## config.mk

```make
export PLATFORM = asap7
export DESIGN_NAME = btn_event_gen
export DESIGN_NICKNAME = d
export VERILOG_FILES = /design/src/rtl/btn_event_gen.sv
export SDC_FILE = /design/constraint.sdc
export NUM_CORES = 1
export LEC_CHECK = 0
export BUFFER_PORTS_ARGS = -buffer_cell BUFx2_ASAP7_75t_R
export CAP_MARGIN = 20
export CORE_ASPECT_RATIO = 0.75
export CORE_MARGIN = 1.5
export CORE_UTILIZATION = 40
export CORNER = TC
export DETAILED_ROUTE_END_ITERATION = 10
export SYNTH_ARGS = -nofsm -noshare
export SYNTH_HDL_FRONTEND = slang
export SYNTH_SLANG_ARGS = --single-unit
export TNS_END_PERCENT = 50
```

## constraint.sdc

```tcl
# times in ps, capacitances in fF
create_clock -name clk -period 274 [get_ports clk]
set_input_delay 54.8 -clock clk [delete_from_list [all_inputs] [get_ports clk]]
set_output_delay 54.8 -clock clk [all_outputs]
set_load 2 [all_outputs]
```

## src/rtl/btn_event_gen.sv

```systemverilog
// Button event generator: turns a debounced, clk-synchronous button level into
// one-cycle press/release/short/long/repeat strobes plus a registered held level.
module btn_event_gen #(
  parameter int unsigned LONG_CYCLES   = 50_000_000,
  parameter int unsigned REPEAT_CYCLES = 10_000_000,
  parameter int unsigned CNT_W         = 32
) (
  input  logic clk,
  input  logic rst_n,
  input  logic btn_level,
  input  logic repeat_en,
  output logic press_pulse,
  output logic release_pulse,
  output logic short_pulse,
  output logic long_pulse,
  output logic repeat_pulse,
  output logic held
);

  // The counter reads 0 on the first edge after entering DOWN/LONG, so the
  // terminal value is one less than the period to land exactly on the period.
  localparam logic [CNT_W-1:0] LONG_LAST = CNT_W'(LONG_CYCLES - 1);
  localparam logic [CNT_W-1:0] REP_LAST  = CNT_W'(REPEAT_CYCLES - 1);

  typedef enum logic [1:0] {
    ST_IDLE = 2'd0,
    ST_DOWN = 2'd1,
    ST_LONG = 2'd2
  } state_e;

  state_e           state_q, state_d;
  logic [CNT_W-1:0] cnt_q, cnt_d;
  logic             btn_q;
  logic             rep_en_q;

  logic press_d, release_d, short_d, long_d, repeat_d, held_d;

  // State, counter and registered inputs.
  always_ff @(posedge clk or negedge rst_n) begin
    if (!rst_n) begin
      state_q  <= ST_IDLE;
      cnt_q    <= '0;
      btn_q    <= 1'b0;
      rep_en_q <= 1'b0;
    end else begin
      state_q  <= state_d;
      cnt_q    <= cnt_d;
      btn_q    <= btn_level;
      rep_en_q <= repeat_en;
    end
  end

  // Next state, counter and strobe decode.
  always_comb begin
    state_d   = state_q;
    cnt_d     = cnt_q;
    press_d   = 1'b0;
    release_d = 1'b0;
    short_d   = 1'b0;
    long_d    = 1'b0;
    repeat_d  = 1'b0;

    unique case (state_q)
      ST_IDLE: begin
        if (btn_level && !btn_q) begin
          state_d = ST_DOWN;
          cnt_d   = '0;
          press_d = 1'b1;
        end
      end

      ST_DOWN: begin
        if (!btn_level) begin
          state_d   = ST_IDLE;
          cnt_d     = '0;
          release_d = 1'b1;
          short_d   = 1'b1;
        end else if (cnt_q == LONG_LAST) begin
          state_d = ST_LONG;
          cnt_d   = '0;
          long_d  = 1'b1;
        end else begin
          cnt_d = cnt_q + CNT_W'(1);
        end
      end

      ST_LONG: begin
        if (!btn_level) begin
          state_d   = ST_IDLE;
          cnt_d     = '0;
          release_d = 1'b1;
        end else if (!repeat_en || !rep_en_q) begin
          // Disabled, or first cycle after enable: restart the repeat period.
          cnt_d = '0;
        end else if (cnt_q == REP_LAST) begin
          cnt_d    = '0;
          repeat_d = 1'b1;
        end else begin
          cnt_d = cnt_q + CNT_W'(1);
        end
      end

      default: begin
        state_d = ST_IDLE;
        cnt_d   = '0;
      end
    endcase

    held_d = (state_d == ST_LONG);
  end

  // Registered outputs; async reset clears them without waiting for a clock.
  always_ff @(posedge clk or negedge rst_n) begin
    if (!rst_n) begin
      press_pulse   <= 1'b0;
      release_pulse <= 1'b0;
      short_pulse   <= 1'b0;
      long_pulse    <= 1'b0;
      repeat_pulse  <= 1'b0;
      held          <= 1'b0;
    end else begin
      press_pulse   <= press_d;
      release_pulse <= release_d;
      short_pulse   <= short_d;
      long_pulse    <= long_d;
      repeat_pulse  <= repeat_d;
      held          <= held_d;
    end
  end

endmodule

```

==> results.toml, run 1 <==
[die]
chipHeight_um = 10.8
initial_core_util_pct = 41.6
floorplan.die_area_um2 = 146
placement_rows = 28
core_region_area_um2 = 78.8
floorplan.io_pins = 10
die_w_um = 13.4

[detailed_routing]
postRouteWirelength_um = 705
detailroute.via_count = 2595
route.layer.m2.wl_um = 319
detailroute.wirelength.m3_um = 322
firstDrtPassIters = 4
vias_per_cell = 6.72
drt_drc_violations_left = 0
m4_length_um = 54
routed_wire_length_per_instance_um = 1.83
antenna_violation_net_count_after_detailed_routing = 0
drt-initial-drc-count = 74

[clock_network]
cts_sinks = 41
h_tree_level_count = 2
clock_tree.buffer_depth = 2
ctsRootBufferMaster = "BUFx2"
worstSkewPairLatency_ps = 56
tritoncts = "built"
cts-buffers-inserted = 5
clk_transition_reported_paths_ps = 42

[sta]
layout_min_cycle_time_ps = 304
slew-limit-headroom_pct = 41.6
max_freq_mhz = 3290
grt_setup_unrepaired = "yes"
finalMaxSlewViolations = 0
worst_slack_ps = -29.8
finalHoldViolations = 0
slew_at_the_pin_with_the_worst_max_slew_slack_ps = 187
clock_skew_ps = 5.83
layout_worst_path_cycle_share_pct = 111
timing.final.setup_violations = 33

[synth]
syn_area_cell_um2 = 0.150
synth_seq_cells = 41
synthCells = 218
synth_warnings = 1
ys_types = 29
synth-seq-area-share_pct = 47.5
netlist_area_um2 = 32.7

[placement]
place_area_um2 = 40.5
place.port_buffers = 9
gp_congestion = 0.525
detailedPlacementHpwl_um = 518
pre_cts_ws_ps = -24.2
placed_cells_incl_taps = 364

[flow_run]
maxCapViolCount = 0

[finish]
n_antenna_cell = 0
final_area_um2 = 42.8
final_layout_size_suffix_gt1_share_pct = 37.9
layoutNonFillerInstCount = 386
finish.utilization_pct = 54.3
syn_to_final_growth_pct = 30.7
layout_commonest_cell = "BUFx3"
most-common-layout-cells = "BUFx3 (58), DFFASRHQNx1 (41), TIEHIx1 (41), AND3x1 (24), INVx1 (18)"
finalNetCount = 333

[power_and_ir_drop]
power_per_cell_area_mw_per_mm2 = 6700
static_leakage_nw = 37.1
vdd.ir_drop.worst_mv = 3.08
design_power_total_uw = 287

[setup_path]
reg2reg_to = "cnt_q[25]$_DFFE_PN0P_"
critical_path_required_ps = 327
critical_setup_path_kind = "reg -> reg"
reg2reg_setup_slack_ps = -30
worstRegToRegCells = 6
worstSetupStartpointType = "flop"
critPathCapture = "cnt_q[25]$_DFFE_PN0P_"
arrival_ps = 357
end_kind = "flop"
timing.critical_path.from = "cnt_q[9]$_DFFE_PN0P_"
critical_path.reg2reg.startpoint = "cnt_q[9]$_DFFE_PN0P_"
biggest_fanout_along_the_worst_timing_path = 16

[grt]
global_route_wire_length_before_repair_um = 1150
grt_overflow = 0
first_global_vias = 2289
grtUsageTotal_pct = 6.02
largest_net_degree_at_the_start_of_global_routing = 42

[worst_hold_path]
hp-start = "repeat_en"
worst_hold_path_type = "in -> reg"

[outcome]
violations = "negative setup slack"
run_status = "finished with violations"
worst max-delay path, cell delays in order, from the launching register on:
cell	delay [ps]
DFFASRHQNx1	80
OR2x2	32
OR5x1	45
OA21x2	25
OR4x1	46
BUFx6f	28
OA211x2	41
timing repair:
item,4_1_cts,5_1_grt
resized for setup,6,0
pin swaps,21,10
setup buffers,8,4
endpoints found under the setup margin,32,33
hold endpoints to repair,1,0
gates cloned,1,0
hold buffers,1,0
synthesized netlist by cell type:
cell,instances,area (µm²)
OA21x2,3,0.306
AND2x2,12,1.05
AND3x1,24,2.10
OR3x1,15,1.31
XOR2x2,4,0.642
AO21x1,3,0.262
OR2x2,8,0.700
AOI21x1,1,0.117
BUFx3,3,0.262
BUFx2,4,0.292
XNOR2x2,3,0.481
OA211x2,9,1.05
NOR3x1,3,0.481
AOI22x1,1,0.146
NOR2x1,4,0.350
AND4x1,7,0.714
OR5x1,6,0.700
OR4x1,14,1.43
BUFx6f,2,0.292
NAND3x1,1,0.160
AND5x1,1,0.117
DFFASRHQNx1,41,15.5
NAND2x1,13,1.14
INVx1,18,0.787
OAI21x1,14,1.63
AO211x2,1,0.233
AO31x2,1,0.233
TIEHIx1,1,0.0437
AOI211x1,1,0.175
layout make-up:
type | instances | area, µm²
fillers | 437 | 36.0
clock inverters | 1 | 0.0875
clock buffers | 7 | 0.773
inverters | 18 | 0.787
flip-flops and latches | 41 | 15.5
tie cells | 41 | 1.79
multi-input cells | 150 | 15.7
repair buffers | 72 | 6.46
well taps | 56 | 1.63
stage by stage:
| stage | setup TNS [ps] | hold WS [ps] |
|---|---|---|
| 6_report | -426 | 12.5 |
| 5_1_grt | -556 | 10.3 |
| 4_1_cts | -322 | 11.6 |
| 3_5_place_dp | -248 | 62.9 |
| 3_3_place_gp | -214 | 62.7 |
| 2_1_floorplan | -231 | 33.6 |
state kept, by name, summed over array words and instances (netlist names):
signal,cells
rep_en_q,1
press_pulse,1
held,1
state_q,1
long_pulse,1
repeat_pulse,1
btn_q,1
release_pulse,1
short_pulse,1
cnt_q,32
where the power goes:
part / leakage (nW) / switching [mW] / internal [mW]
clock network: 1.06 / 0.0621 / 0.0509
registers: 5.93 / 0.00424 / 0.111
logic: 30.1 / 0.0311 / 0.0273
kinds of logic (layout without fill, tap and decap cells):
logic type / Yosys count / in the layout / synth area share (%)
buffers and inverters: 27 / 98 / 4.99
and+or+nand+nor: 108 / 109 / 31.3
DFF: 41 / 41 / 47.5
AOI/OAI and AO/OA: 34 / 34 / 12.7
other: 1 / 41 / 0.134
xor gates and xnor gates: 7 / 7 / 3.43
routing by layer:
metal  up-vias  part of all wire, %  track usage, %
M1         961                    -               -
M2        1483                   45            16.5
M3         137                   46            10.3
M4          14                  7.7            1.60
M5           0                  1.3            1.21
M6           0                    0               0
M7           -                    0               0
how the worst min path moves through the flow:
stage                              end  slack (ps)  depth (start not counted)
global placement    rep_en_q$_DFF_PN0_          63                          1
detailed placement  rep_en_q$_DFF_PN0_          63                          1
finish              rep_en_q$_DFF_PN0_          13                          2
CTS                 rep_en_q$_DFF_PN0_          12                          2
global route        rep_en_q$_DFF_PN0_          10                          2
floorplan              btn_q$_DFF_PN0_          34                          0
No activity file was read; power rests on OpenSTA's default activity.
==> run 2, diff against run 1 <==
MAX_ROUTING_LAYER = M5   (was unset)
clock period = 361 ps   (was 274 ps; I/O delays follow)
==> run 2 against run 1 <==
  * The flow now finishes without violations
  * Core utilization shrank 7.6 points
  * Cell area shrank 14%
  * Setup slack gained 51 ps
  * Largest power group unchanged
==> results.toml, run 2 (same netlist as run 1, synthesis figures left out) <==
[outcome]
run_status = "completed"

[setup_path]
reg2reg_to = "cnt_q[15]$_DFFE_PN0P_"
worstSetupStartpointType = "flop"
worstRegToRegCells = 6
end_kind = "flop"
critical_path_required_ps = 410
arrival_ps = 388
biggest_fanout_along_the_worst_timing_path = 32
critical_setup_path_kind = "reg -> reg"
reg2reg_setup_slack_ps = 22
critical_path.reg2reg.startpoint = "cnt_q[10]$_DFFE_PN0P_"

[grt]
largest_net_degree_at_the_start_of_global_routing = 42
grtUsageTotal_pct = 6.46
first_global_vias = 1908
grt_overflow = 0
global_route_wire_length_before_repair_um = 954

[sta]
finalHoldViolations = 0
finalMaxSlewViolations = 0
timing.final.setup_violations = 0
slew_at_the_pin_with_the_worst_max_slew_slack_ps = 185
slew-limit-headroom_pct = 42.0
layout_min_cycle_time_ps = 339
layout_worst_path_cycle_share_pct = 94.0
max_freq_mhz = 2950
clock_skew_ps = 6.00
setup_tns_ps = 0
grt_setup_unrepaired = "no"

[finish]
final_layout_size_suffix_gt1_share_pct = 22.4
final_area_um2 = 36.8
n_antenna_cell = 0
fill_cells = 414
syn_to_final_growth_pct = 12.4
most-common-layout-cells = "DFFASRHQNx1 (41), TIEHIx1 (41), AND3x1 (24), INVx1 (18)"
largest-register = "cnt_q"
finalNetCount = 271
layoutNonFillerInstCount = 324
largest_register_ffs = 32

[clock_network]
cts.hold.buffers_added = 0
clk_transition_reported_paths_ps = 37
cts-buffers-inserted = 5
clock_tree.buffer_depth = 2
worstSkewPairLatency_ps = 54
ctsRootBufferMaster = "BUFx2"
cts_sinks = 41
postCtsResizedCells = 0
h_tree_level_count = 2
postCtsSetupRepairBufs = 0
tritoncts = "built"

[flow_run]
maxCapViolCount = 0

[power_and_ir_drop]
switching_component_of_the_power_uw = 66.8
seq_power_share_pct = 48.2
comb_power_share_pct = 14.9
vdd.ir_drop.worst_mv = 1.61
power.share.clock_pct = 36.9
p_int_uw = 123
static_leakage_nw = 24.0
switching_share_pct = 35.2
power_per_cell_area_mw_per_mm2 = 5150
design_power_total_uw = 189

[worst_hold_path]
hp-start = "repeat_en"
hold_path_depth = 1
hold_path_end = "rep_en_q$_DFF_PN0_"
worst_hold_path_type = "in -> reg"

[placement]
gp_congestion = 0.548
place_area_um2 = 36.1
place.port_buffers = 9
detailedPlacementHpwl_um = 440
placed_cells_incl_taps = 316

[die]
chipHeight_um = 10.8
floorplan.io_pins = 10
placement_rows = 28
core_region_area_um2 = 78.8
die_w_um = 13.4
floorplan.die_area_um2 = 146
initial_core_util_pct = 41.6

[detailed_routing]
antenna_violation_net_count_after_detailed_routing = 0
drt_drc_violations_left = 0
vias_per_cell = 6.80
firstDrtPassIters = 4
routed_wire_length_per_instance_um = 1.81
detailroute.via_count = 2203
postRouteWirelength_um = 588
drt-initial-drc-count = 73
## run 2: cell count changes in the layout (fill, tap and decap cells not counted), sizes merged
cell  previous run  this run
BUF             79        18
OR3             16        15
## run 2: worst max-delay path by stage
stage                                     start  slack, ps                    end
after detailed placement  cnt_q[10]$_DFFE_PN0P_         31  cnt_q[18]$_DFFE_PN0P_
after floorplan            cnt_q[0]$_DFFE_PN0P_         55  cnt_q[17]$_DFFE_PN0P_
after global routing      cnt_q[10]$_DFFE_PN0P_          9  cnt_q[15]$_DFFE_PN0P_
after global placement    cnt_q[10]$_DFFE_PN0P_         32  cnt_q[18]$_DFFE_PN0P_
after CTS                 cnt_q[10]$_DFFE_PN0P_         24  cnt_q[15]$_DFFE_PN0P_
final                     cnt_q[10]$_DFFE_PN0P_         22  cnt_q[15]$_DFFE_PN0P_
## run 2: through the flow
stage / worst slack (ps) / hold slack [ps] / util (%)
6_report: 21.6 / 16.6 / 46.7
5_1_grt: 9.08 / 11.6 / 46.7
4_1_cts: 23.6 / 14.3 / 46.7
3_5_place_dp: 31.5 / 74.2 / 45.8
3_3_place_gp: 32.1 / 73.7 / 45.8
2_1_floorplan: 55.3 / 51.0 / -
## run 2: per-layer routing
layer  wire length [µm]  vias to the layer above  global-route usage (%)
M5                    7                        0                   0.716
M4                   41                       10                    1.52
M3                  255                      104                    8.46
M6                    0                        0                       -
M1                    -                      835                       -
M7                    0                        -                       -
M2                  284                     1254                    13.8
## run 2: worst max-delay path: stages (launching register included)
cell and delay, ps:
DFFASRHQNx1 91, OR2x2 36, OR5x1 46, OA21x2 25, OR4x1 37, BUFx3 40
OA211x2 54
## run 2: power groups by stage
stage	combinational [mW]	clock, mW	sequential, mW
floorplan	0.0231	0	0.0937
global placement	0.0283	0	0.0943
detailed placement	0.0282	0	0.0944
CTS	0.0284	0.0720	0.0913
global route	0.0303	0.0756	0.0917
finish	0.0282	0.0699	0.0913
## run 2: cell type report
type                       instances  area, µm²  share of cell area [%]
sequential                        41       15.5                    42.2
multi-input combinational        149       15.5                    42.2
tie                               41       1.79                    4.87
tap                               56       1.63                    4.44
timing repair buffer              11      0.831                    2.26
inverter                          18      0.787                    2.14
clock buffer                       7      0.612                    1.66
clock inverter                     1     0.0729                   0.198
